[src/rtl/alu_arbiter.sv]
// rtl/alu_arbiter.sv - round-robin sharing of one combinational alu between two requesters
module alu_arbiter #(
  parameter int W   = 32,
  parameter int IRW = 32
) (
  input  logic           clk,
  input  logic           rst,
  input  logic           req0_valid,
  output logic           req0_ready,
  input  logic [IRW-1:0] req0_ir,
  input  logic [W-1:0]   req0_sr,
  input  logic [W-1:0]   req0_tr,
  input  logic           req1_valid,
  output logic           req1_ready,
  input  logic [IRW-1:0] req1_ir,
  input  logic [W-1:0]   req1_sr,
  input  logic [W-1:0]   req1_tr,
  output logic           rsp0_valid,
  input  logic           rsp0_ready,
  output logic           rsp1_valid,
  input  logic           rsp1_ready,
  output logic [W-1:0]   rsp_dr,
  output logic [IRW-1:0] alu_ir,
  output logic [W-1:0]   alu_sr,
  output logic [W-1:0]   alu_tr,
  input  logic [W-1:0]   alu_dr,
  output logic           busy
);

  typedef enum logic [1:0] {IDLE, EXEC, RESP} state_t;

  state_t state, state_nxt;
  logic   last;
  logic   owner;
  logic   grant1;
  logic   accept;
  logic   rsp_hs;

  always_comb begin
    state_nxt  = state;
    // On a tie, the requester that was not served last wins.
    grant1     = req1_valid & (~req0_valid | ~last);
    accept     = (state == IDLE) & (req0_valid | req1_valid);
    req0_ready = (state == IDLE) & req0_valid & ~grant1;
    req1_ready = (state == IDLE) & grant1;
    rsp0_valid = (state == RESP) & ~owner;
    rsp1_valid = (state == RESP) & owner;
    rsp_hs     = owner ? rsp1_ready : rsp0_ready;
    case (state)
      IDLE:    if (accept) state_nxt = EXEC;
      EXEC:    state_nxt = RESP;
      RESP:    if (rsp_hs) state_nxt = IDLE;
      default: state_nxt = IDLE;
    endcase
  end

  always_ff @(posedge clk) begin
    if (rst) begin
      state  <= IDLE;
      busy   <= 1'b0;
      last   <= 1'b1;
      owner  <= 1'b0;
      alu_ir <= '0;
      alu_sr <= '0;
      alu_tr <= '0;
      rsp_dr <= '0;
    end else begin
      state <= state_nxt;
      busy  <= (state_nxt != IDLE);
      // ALU inputs move only on accept so the combinational result stays put.
      if (accept) begin
        owner  <= grant1;
        last   <= grant1;
        alu_ir <= grant1 ? req1_ir : req0_ir;
        alu_sr <= grant1 ? req1_sr : req0_sr;
        alu_tr <= grant1 ? req1_tr : req0_tr;
      end
      if (state == EXEC) rsp_dr <= alu_dr;
    end
  end

endmodule

[config.mk]
export PLATFORM = asap7
export DESIGN_NAME = alu_arbiter
export DESIGN_NICKNAME = d
export VERILOG_FILES = /design/src/rtl/alu_arbiter.sv
export SDC_FILE = /design/constraint.sdc
export NUM_CORES = 1
export LEC_CHECK = 0
export BUFFER_PORTS_ARGS = -buffer_cell BUFx2_ASAP7_75t_R
export CAP_MARGIN = 20
export CORE_MARGIN = 1
export CORE_UTILIZATION = 44
export CORNER = BC
export CTS_BUF_LIST = BUFx16f_ASAP7_75t_R
export CTS_CLUSTER_DIAMETER = 20
export DETAILED_ROUTE_END_ITERATION = 10
export PLACE_DENSITY = 0.78
export SLEW_MARGIN = 15
export SYNTH_ARGS = -nofsm -noshare
export SYNTH_HDL_FRONTEND = slang
export SYNTH_SLANG_ARGS = --single-unit
[constraint.sdc]
# times in ps, capacitances in fF
create_clock -name clk -period 150 [get_ports clk]
set_input_delay 22.5 -clock clk [delete_from_list [all_inputs] [get_ports clk]]
set_output_delay 22.5 -clock clk [all_outputs]
set_load 5 [all_outputs]
# After elaboration in Yosys (flattened, before gate mapping)
# Cells that the tools add are included.
# word_totals
input_bits	230
out_inout_bits	133
regBits	133
word_cells	32
# op_classes
n_eq_ne	2
n_bitwise	13
reduce_logical	2
mux	7
# ops
operator	n
two-way mux 32 bit	3
AND 1 bit	7
case mux 2 bit (3 select lines)	1
two-way mux 2 bit	2
inverter 1 bit	4
equality test 2 x 1 -> 1 bit, second input constant	1
equality test 2 bit, second input constant	1
zero test 2 bit	1
bitwise OR 1 bit	2
nonzero test 2 bit	1
two-way mux 1 bit	1

# Longest topological paths before layout
# Gate-level depths: netlist of run 1.
# depth
word_depth	5
ltp_mapped	7

# Least setup slack after synthesis of run 1
# OpenSTA, ideal clock, no wires.
# synth_path
path_type	register -> register
start	register last
end	register alu_ir[0]
t_required_ps	134.8
setup_time_ps	15.2
arrival_ps	159.5
slack_ps	-24.7
synth_period_minus_slack_ps	174.7
path_stages_with_launch	7
path_buffers	2
cell_sequence	DFFHQNx1 INVx1 AO21x1 BUFx2 BUFx2 AND2x2 OA211x2
# synth_between
elab_chain_len	4
# synth_rtl
element	line_no	source
start: declaration	33	logic last;
start signal: assignment	73	last <= grant1;
inverter 1 bit	42	grant1 = req1_valid & (~req0_valid | ~last);
bitwise OR 1 bit	42	
AND 1 bit	42	
two-way mux 32 bit	74	alu_ir <= grant1 ? req1_ir : req0_ir;
end signal: assignment	74	
end: declaration	23	output logic [IRW-1:0] alu_ir,
# No other way between the ends.
# A chain may end at the register's enable or synchronous reset.

# Worst setup path after layout of run 1
# layout_path
start	register state[0]
end	register alu_tr[22]
# layout_between
elab_chain_len	2
# layout_rtl
element	line_no	source
start: declaration	32	state_t state, state_nxt;
start signal: assignment	68	state <= state_nxt;
zero test 2 bit	43	accept = (state == IDLE) & (req0_valid | req1_valid);
AND 1 bit	43	
end signal: assignment	76	alu_tr <= grant1 ? req1_tr : req0_tr;
end: declaration	25	output logic [W-1:0] alu_tr,
# No other way between the ends.

==> results_dict.tcl, run 1 <==
set metrics [dict create \
    outcome "finished, violations left" \
    violations "negative setup slack" \
    gr-total-overflow 0 \
    fin_crit_sh_pct 124 \
    power_density_nw_per_um2 38700 \
    fin_area_um2 150 \
    clk_latency_ps 45 \
    die_w_um 16.7 \
    fmax_ghz 5.36 \
    ant_nets 0 \
    grt_max_degree 46 \
    cts_buffers 17 \
    netSwitchingFraction_pct 30.6 \
    grt_pass1_wl_mm 4.37 \
    switchingPower_mw 1.77 \
    r2r_start "state[0]$_SDFF_PP0_" \
    worst-path-buf-inv 5 \
    clock_power_share_pct 37.6 \
    synth_xor_area_share_pct 0 \
    ys_warn_count 1 \
    synth_cell_types 18 \
    hp-start "rst" \
    die-area_um2 278 \
    gp_congestion 0.569 \
    syn-instance-count 802 \
    cp.arrival_ps 228 \
    grt_usage_pct 12.2 \
    synth_area_um2 94.9 \
    area_delta_synth_final_pct 57.7 \
    io_buffers 362 \
    fin_nets 1477 \
    path_class "reg2reg" \
    pwr-share-seq_pct 29.4 \
    drc 0 \
    synth_fa_ha_area_share_pct 0 \
    r2r_setup_slack_ps -37 \
    wl_m2_um 973 \
    fin_util_pct 70.2 \
    cts_buffer_depth 2 \
    synth-compound-area-share_pct 28.4 \
    hold_end "busy$_SDFF_PP0_" \
    vias 8815 \
    syn_nets 1032 \
    num_antenna_cells 0 \
    root_buffer "BUFx16f" \
    whs_path_depth 3 \
    synth_seq_cells 133 \
    clk_pin_slew_ps 10 \
    critPathLaunchType "flip-flop" \
    placed_area_um2 125 \
    seq_area_frac_synth_pct 40.9 \
    worst_ep_required_time_ps 191 \
    timing.rr.end "alu_tr[22]$_SDFFE_PP0P_" \
    cts_tree "done" \
    p_int_mw 4.02 \
    whs_ps 2.08 \
    cp_slowest_cell "DFFHQNx1" \
    synth_comb_area_leader "compound AO/OA/AOI/OAI gates" \
    die_h_um 16.7 \
    clock_sinks 133 \
    rsz0062_at_grt "yes" \
    clock_skew_ps 3.38 \
    holdCritPathClass "in2reg" \
    totalNegativeSetupSlack_ps -3230 \
    ff2ff_path_depth 9 \
    start_util_pct 44.5 \
    slew_headroom_pct 82.3 \
    timing.critical_path.from "state[0]$_SDFF_PP0_" \
    p_leak_nw 102 \
    wl_per_cell_um 2.10 \
    max_stage_delay_ps 41 \
    tightest_slew_ps 56.7 \
    wl_m4_um 443 \
    crit_family "buffers and inverters" \
    hold_viol 0 \
    setup_slack_ps -36.6 \
    worstPathMaxFanout 6 \
    drive_gt1_share_pct 62.4 \
    dp_hpwl_mm 1.99 \
    ir_drop_uv 17000 \
    synthSimpleGateAreaFrac_pct 19.0 \
    slew_violations 0 \
    wl_m3_mm 1.28 \
    htree_num_levels 4 \
    path_cells "AND2x4 > BUFx6f > OAI21x1 > BUFx6f > BUFx12f > BUFx6f > BUFx6f > AO21x1 > OA211x2" \
    period_minus_slack_ps 187 \
    synthesis.area_per_instance_um2 0.118 \
    routed_wl_mm 2.87 \
    cp-end-kind "flip-flop" \
    drtIter0Drc 201 \
    layout_common_cells "BUFx2, INVx1, DFFHQNx1" \
    layout_commonest_cell "BUFx2" \
    setup_viol 136 \
    grt_pass1_vias 8626 \
    cap_violations 0 \
    p_comb_share_pct 33.0 \
    dr.pass1.iters 4 \
    top_level_ports 363 \
    viasPerCell 6.44 \
    coreArea_um2 213 \
    cp_common_cell "BUFx6f" \
    finalPower_mw 5.79 \
    row_count 54 \
]
[flip-flops by register name, summed over array words and instances, names as in the netlist]
signal	flops
state	2
busy	1
owner	1
alu_sr	32
rsp_dr	32
alu_tr	32
alu_ir	32
last	1
[logic make-up after synthesis]
kind of cell / count (synthesis)
and+or+nand+nor: 205
buffers and inverters: 200
DFF: 133
AOI/OAI and AO/OA: 264
[cell type report]
cell class	count	area [um2]
clock inverter	10	2.10
tap	108	3.15
multi-input combinational	469	46.9
sequential	133	38.8
fill	1028	63.6
clock buffer	22	7.06
timing repair buffer	491	45.8
inverter	135	5.98
[stage by stage]
step	cells	setup slack [ps]
finish	1368	-36.6
global placement	1252	-13.4
CTS	1368	-37.1
global route	1368	-39.7
detailed placement	1252	-13.6
floorplan	802	-22.3
[cells in the mapped netlist]
| cell type | n | area share [%] |
|---|---|---|
| AND2x2 | 99 | 9.1 |
| AND2x4 | 1 | 0.15 |
| AND3x1 | 4 | 0.37 |
| AO21x1 | 130 | 12 |
| AO32x1 | 1 | 0.12 |
| AOI21x1 | 3 | 0.37 |
| BUFx2 | 47 | 3.6 |
| BUFx3 | 11 | 1.0 |
| BUFx4f | 5 | 0.61 |
| BUFx6f | 2 | 0.31 |
| DFFHQNx1 | 133 | 41 |
| INVx1 | 135 | 6.2 |
| NAND2x1 | 98 | 9.0 |
| NOR2x1 | 2 | 0.18 |
| OA211x2 | 128 | 16 |
| OA21x2 | 1 | 0.11 |
| OAI21x1 | 1 | 0.12 |
| OR3x1 | 1 | 0.092 |
[per-layer routing]
| metal | track usage [%] | share of wire, % | vias up |
|---|---|---|---|
| M1 | - | - | 3506 |
| M2 | 25.0 | 34 | 4392 |
| M3 | 22.8 | 44 | 722 |
| M4 | 7.54 | 15 | 195 |
| M5 | 4.70 | 6.1 | 0 |
| M6 | 0 | 0 | 0 |
| M7 | 0 | 0 | - |
[power by group through the flow]
stage,registers (mW),clock network (mW),logic [mW]
after floorplan,1.72,0,1.12
after global placement,1.72,0,1.53
after CTS,1.70,2.19,1.91
final,1.70,2.18,1.91
after global routing,1.71,2.24,1.98
after detailed placement,1.72,0,1.53
[worst max path at each step]
stage | end | slack (ps) | cells after the start
detailed placement | alu_ir[21]$_SDFFE_PP0P_ | -14 | 6
finish | alu_tr[22]$_SDFFE_PP0P_ | -37 | 9
CTS | req0_ready | -37 | 5
floorplan | alu_ir[29]$_SDFFE_PP0P_ | -22 | 7
global placement | state[1]$_SDFF_PP0_ | -13 | 5
global route | alu_tr[22]$_SDFFE_PP0P_ | -40 | 9
[timing repair]
| item | 4_1_cts | 5_1_grt |
|---|---|---|
| setup buffers | 22 | 4 |
| gates resized for setup | 138 | 33 |
| hold buffers | 33 | 0 |
| endpoints found under the hold margin | 35 | 0 |
| pin swaps | 78 | 34 |
| setup endpoints to repair | 135 | 134 |
| gates cloned | 29 | 2 |
[worst register-to-register path, stage by stage, from the launching register on]
cell,delay [ps]
DFFHQNx1,41
AND2x4,18
BUFx6f,12
OAI21x1,11
BUFx6f,19
BUFx12f,16
BUFx6f,16
BUFx6f,13
AO21x1,16
OA211x2,21
Note: power is estimated with default switching activity, not from simulation.
==> run 2, diff against run 1 <==
--- a/config.mk
+++ b/config.mk
@@ -7,6 +7,7 @@
 export LEC_CHECK = 0
 export BUFFER_PORTS_ARGS = -buffer_cell BUFx2_ASAP7_75t_R
 export CAP_MARGIN = 20
+export CORE_ASPECT_RATIO = 1.2
 export CORE_MARGIN = 1
 export CORE_UTILIZATION = 44
 export CORNER = BC
==> run 2 against run 1 <==
Sequential power about the same. Flip-flop and latch count unchanged. Critical path type unchanged. Highest routed layer unchanged. Clock power decreased by 14%. Fmax increased by 3.3%. Sequential share of layout area increased by 1.8 points. Power decreased by 9.5%. Wire length decreased by 7.0%. The flow still finishes with violations (negative setup slack).
==> results_dict.tcl, run 2 (synthesized netlist as in run 1, its figures left out) <==
set metrics [dict create \
    die_h_um 18.1 \
    placed_area_um2 125 \
    die_w_um 15.4 \
    hold_end "busy$_SDFF_PP0_" \
    fin_area_um2 140 \
    grt_pass1_wl_mm 4.03 \
    hold_viol 0 \
    cts_buffer_depth 2 \
    setup_slack_ps -30.6 \
    power_density_nw_per_um2 37500 \
    clock_skew_ps 3.55 \
    layout_common_cells "BUFx2, DFFHQNx1, INVx1" \
    clk_pin_slew_ps 9 \
    dr.pass1.iters 4 \
    pre_cts_slack_ps -14.8 \
    row_count 59 \
    totalNegativeSetupSlack_ps -2843 \
    area_delta_synth_final_pct 47.4 \
    io_buffers 362 \
    drive_gt1_share_pct 59.8 \
    slew_violations 0 \
    htree_num_levels 4 \
    grt_max_degree 50 \
    cp.arrival_ps 222 \
    fin_util_pct 65.9 \
    holdCritPathClass "in2reg" \
    grt_pass1_vias 8316 \
    drc 0 \
    wl_per_cell_um 1.97 \
    rsz0062_at_grt "yes" \
    dp_hpwl_mm 1.95 \
    hp-start "rst" \
    num_antenna_cells 0 \
    gr-total-overflow 0 \
    grt_usage_pct 11.2 \
    ir_drop_uv 14300 \
    clk_latency_ps 46 \
    fin_nets 1453 \
    slew_headroom_pct 70.7 \
    tightest_slew_ps 93.9 \
    r2r_setup_slack_ps -31 \
    r2r_start "state[1]$_SDFF_PP0_" \
    routed_wl_mm 2.67 \
    period_minus_slack_ps 181 \
    vias 8519 \
    layout_commonest_cell "BUFx2" \
    top_level_ports 363 \
    cap_violations 0 \
    fin_crit_sh_pct 120 \
    whs_ps 2.47 \
    drtIter0Drc 260 \
    cp-end-kind "flip-flop" \
    whs_path_depth 3 \
    cts_tree "done" \
    start_util_pct 44.7 \
    viasPerCell 6.30 \
    gp_congestion 0.586 \
    clock_sinks 133 \
    timing.rr.end "alu_sr[16]$_SDFFE_PP0P_" \
    cts_buffers 17 \
    die-area_um2 279 \
    root_buffer "BUFx16f" \
    coreArea_um2 212 \
    ant_nets 0 \
    critPathLaunchType "flip-flop" \
    worst_ep_required_time_ps 191 \
    path_class "reg2reg" \
    p_leak_nw 92.3 \
    outcome "finished, violations left" \
    setup_viol 135 \
    worstPathMaxFanout 16 \
    fmax_ghz 5.54 \
    violations "negative setup slack" \
    ff2ff_path_depth 7 \
]
==> run 2: changes by cell type in the layout (fill, tap and decap cells not counted), sizes merged <==
cell     change
INV          +5
BUF         -27
CKINVDC      -4
==> run 2: worst max path at each step <==
| stage | start | end | slack [ps] | depth (start not counted) |
|---|---|---|---|---|
| global placement | state[0]$_SDFF_PP0_ | alu_sr[24]$_SDFFE_PP0P_ | -13 | 6 |
| CTS | state[1]$_SDFF_PP0_ | alu_tr[31]$_SDFFE_PP0P_ | -29 | 7 |
| detailed placement | last$_SDFFE_PP1P_ | alu_tr[30]$_SDFFE_PP0P_ | -15 | 5 |
| global route | state[1]$_SDFF_PP0_ | alu_tr[10]$_SDFFE_PP0P_ | -36 | 7 |
| finish | state[1]$_SDFF_PP0_ | alu_sr[16]$_SDFFE_PP0P_ | -31 | 7 |
| floorplan | state[1]$_SDFF_PP0_ | alu_ir[29]$_SDFFE_PP0P_ | -22 | 7 |
==> run 2: final cells by class <==
type                            count  area [um2]
Clock buffer                       19        6.09
Timing Repair Buffer              467        39.2
Clock inverter                     11       0.889
Inverter                          135        5.99
Sequential cell                   133        38.8
Fill cell                        1107        72.5
Tap cell                          118        3.44
Multi-Input combinational cell    469        45.6
==> run 2: stage by stage <==
stage / cells / total power, mW
2_1_floorplan: 802 / 2.84
5_1_grt: 1352 / 5.36
4_1_cts: 1340 / 5.19
3_3_place_gp: 1263 / 3.25
3_5_place_dp: 1263 / 3.26
6_report: 1352 / 5.24
==> run 2: repair_timing <==
item	4_1_cts	5_1_grt
hold endpoints to repair	35	0
setup endpoints to repair	133	133
pin swaps	7	24
setup buffers	9	4
gates resized for setup	40	36
gates cloned	5	9
hold buffers	33	0
==> run 2: worst max-delay path: stages (launching register included) <==
cell and delay [ps]:
DFFHQNx1 45, AND2x4 18, BUFx6f 11, OAI21x1 15, BUFx6f 22, BUFx12f 17
AO21x1 18, OA211x2 21
==> run 2: metal layers <==
layer / wire length (um) / share of wire (%) / global-route usage, %
M2: 921 / 35 / 23.2
M3: 1140 / 43 / 20.0
M4: 363 / 14 / 5.92
M5: 242 / 9.1 / 6.38
M6: 0 / 0 / 0
M7: 0 / 0 / 0
==> run 2: power breakdown <==
part           leakage, nW  switching [mW]  internal, mW
registers             21.4           0.105          1.59
logic                 64.1           0.810         0.874
clock network         6.83           0.674          1.19
==> run 3, diff against run 2 <==
--- a/config.mk
+++ b/config.mk
@@ -9,13 +9,12 @@
 export CAP_MARGIN = 20
 export CORE_ASPECT_RATIO = 1.2
 export CORE_MARGIN = 1
-export CORE_UTILIZATION = 44
+export CORE_UTILIZATION = 40
 export CORNER = BC
 export CTS_BUF_LIST = BUFx16f_ASAP7_75t_R
 export CTS_CLUSTER_DIAMETER = 20
 export DETAILED_ROUTE_END_ITERATION = 10
-export PLACE_DENSITY = 0.78
-export SLEW_MARGIN = 15
+export PLACE_DENSITY = 0.72
 export SYNTH_ARGS = -nofsm -noshare
 export SYNTH_HDL_FRONTEND = slang
 export SYNTH_SLANG_ARGS = --single-unit
==> run 3 against run 2 <==
The flow still finishes with violations (negative setup slack). Die area increased by 8.8%. Register-to-register slack got worse by 3 ps. Flip-flop and latch count unchanged. Sequential share of layout area increased by 0.055 points. Wire length increased by 1.3%. Global-route usage decreased by 0.41 points. Critical endpoint is now alu_tr[2]$_SDFFE_PP0P_. Largest cell class unchanged.
==> results_dict.tcl, run 3 (synthesized netlist as in run 1, its figures left out) <==
set metrics [dict create \
    hold_viol 0 \
    drtIter0Drc 185 \
    area_delta_synth_final_pct 47.2 \
    ff2ff_path_depth 7 \
    grt_pass1_wl_mm 4.17 \
    slew_headroom_pct 81.2 \
    clock_sinks 133 \
    ant_nets 0 \
    die-area_um2 303 \
    io_buffers 362 \
    cap_violations 0 \
    cts_buffer_depth 2 \
    clk_latency_ps 46 \
    vias 8495 \
    timing.critical_path.from "state[1]$_SDFF_PP0_" \
    cp-endpoint "alu_tr[2]$_SDFFE_PP0P_" \
    ir_drop_uv 14500 \
    totalNegativeSetupSlack_ps -3061 \
    fmax_ghz 5.45 \
    gp_congestion 0.576 \
    wl_m2_um 887 \
    grt_usage_pct 10.7 \
    worstPathMaxFanout 15 \
    fin_area_um2 140 \
    wl_m4_um 363 \
    drc 0 \
    die_w_um 16.1 \
    drive_gt1_share_pct 59.8 \
    slew_violations 0 \
    holdCritPathClass "in2reg" \
    regArea_um2 38.8 \
    fin_crit_sh_pct 122 \
    cts_buffers 17 \
    path_class "reg2reg" \
    routed_wl_mm 2.70 \
    timing.rr.end "alu_tr[2]$_SDFFE_PP0P_" \
    coreArea_um2 234 \
    layout_common_cells "BUFx2, INVx1, DFFHQNx1" \
    dr.pass1.iters 6 \
    worst_ep_required_time_ps 190 \
    dp_hpwl_mm 2.00 \
    top_level_ports 363 \
    viasPerCell 6.25 \
    r2r_setup_slack_ps -34 \
    fin_nets 1452 \
    period_minus_slack_ps 184 \
    htree_num_levels 4 \
    setup_viol 136 \
    clk_pin_slew_ps 8 \
    root_buffer "BUFx16f" \
    p_leak_nw 91.8 \
    grt_pass1_vias 8274 \
    cts_tree "done" \
    grt_max_degree 39 \
    violations "negative setup slack" \
    rsz0062_at_grt "yes" \
    wl_per_cell_um 1.99 \
    outcome "finished, violations left" \
    placed_area_um2 126 \
    cp-end-kind "flip-flop" \
    layout_commonest_cell "BUFx2" \
    cp.arrival_ps 223 \
    wl_m3_mm 1.21 \
    tightest_slew_ps 60.2 \
    die_h_um 18.9 \
    row_count 62 \
    gr-total-overflow 0 \
    r2r_start "state[1]$_SDFF_PP0_" \
    num_antenna_cells 0 \
    multiInputGateArea_um2 45.7 \
    critPathLaunchType "flip-flop" \
    power_density_nw_per_um2 36700 \
    start_util_pct 40.5 \
    clock_skew_ps 3.71 \
    fillers 1247 \
    setup_slack_ps -33.6 \
]
==> run 3: worst min-delay path by stage <==
stage | startpoint | endpoint | cells after the start | slack (ps)
after floorplan | rst | busy$_SDFF_PP0_ | 1 | 17
after global placement | rst | busy$_SDFF_PP0_ | 2 | 37
after detailed placement | rst | busy$_SDFF_PP0_ | 2 | 37
after CTS | rst | state[1]$_SDFF_PP0_ | 3 | 0.2
after global routing | rst | state[0]$_SDFF_PP0_ | 3 | 1
final | rst | state[1]$_SDFF_PP0_ | 3 | 4
==> run 3: timing repair <==
item	4_1_cts	5_1_grt
setup buffers	10	4
cloned	9	3
endpoints found under the hold margin	35	0
resized for setup	56	17
pin swaps	2	10
setup endpoints to repair	135	136
hold buffers	34	0
==> run 3: critical path, cell delays in order, from the launching register on <==
cell      delay, ps
DFFHQNx1         45
AND2x4           20
BUFx6f           12
OAI21x1          12
BUFx6f           19
BUFx6f           21
AO21x1           18
OA211x2          21
==> run 3: per-layer routing <==
metal,GRT usage [%],part of all wire (%)
M7,0,0
M4,6.24,13
M2,20.8,33
M6,0,0
M5,6.18,8.8
M3,20.0,45
==> run 3: where the power goes <==
group          total, mW  internal [mW]  switching, mW
logic               1.67          0.864          0.809
registers           1.69           1.59          0.107
clock network       1.76           1.12          0.642
==> run 3: layout make-up <==
type,instances,area share (%)
Clock inverter,14,0.605
Multi-Input combinational cell,469,32.7
Timing Repair Buffer,466,27.9
Sequential cell,133,27.8
Tap cell,124,2.59
Clock buffer,18,4.13
Inverter,135,4.28
==> run 3: metrics by stage <==
stage / total power [mW] / util [%] / instances / hold WS, ps / setup WS, ps
floorplan: 2.84 / - / 802 / 17.2 / -22.3
global placement: 3.26 / 53.7 / 1269 / 36.9 / -13.1
detailed placement: 3.26 / 53.7 / 1269 / 36.8 / -12.6
CTS: 5.13 / 59.1 / 1354 / 0.237 / -31.6
global route: 5.27 / 59.7 / 1359 / 1.49 / -38.0
finish: 5.13 / 59.7 / 1359 / 3.63 / -33.6
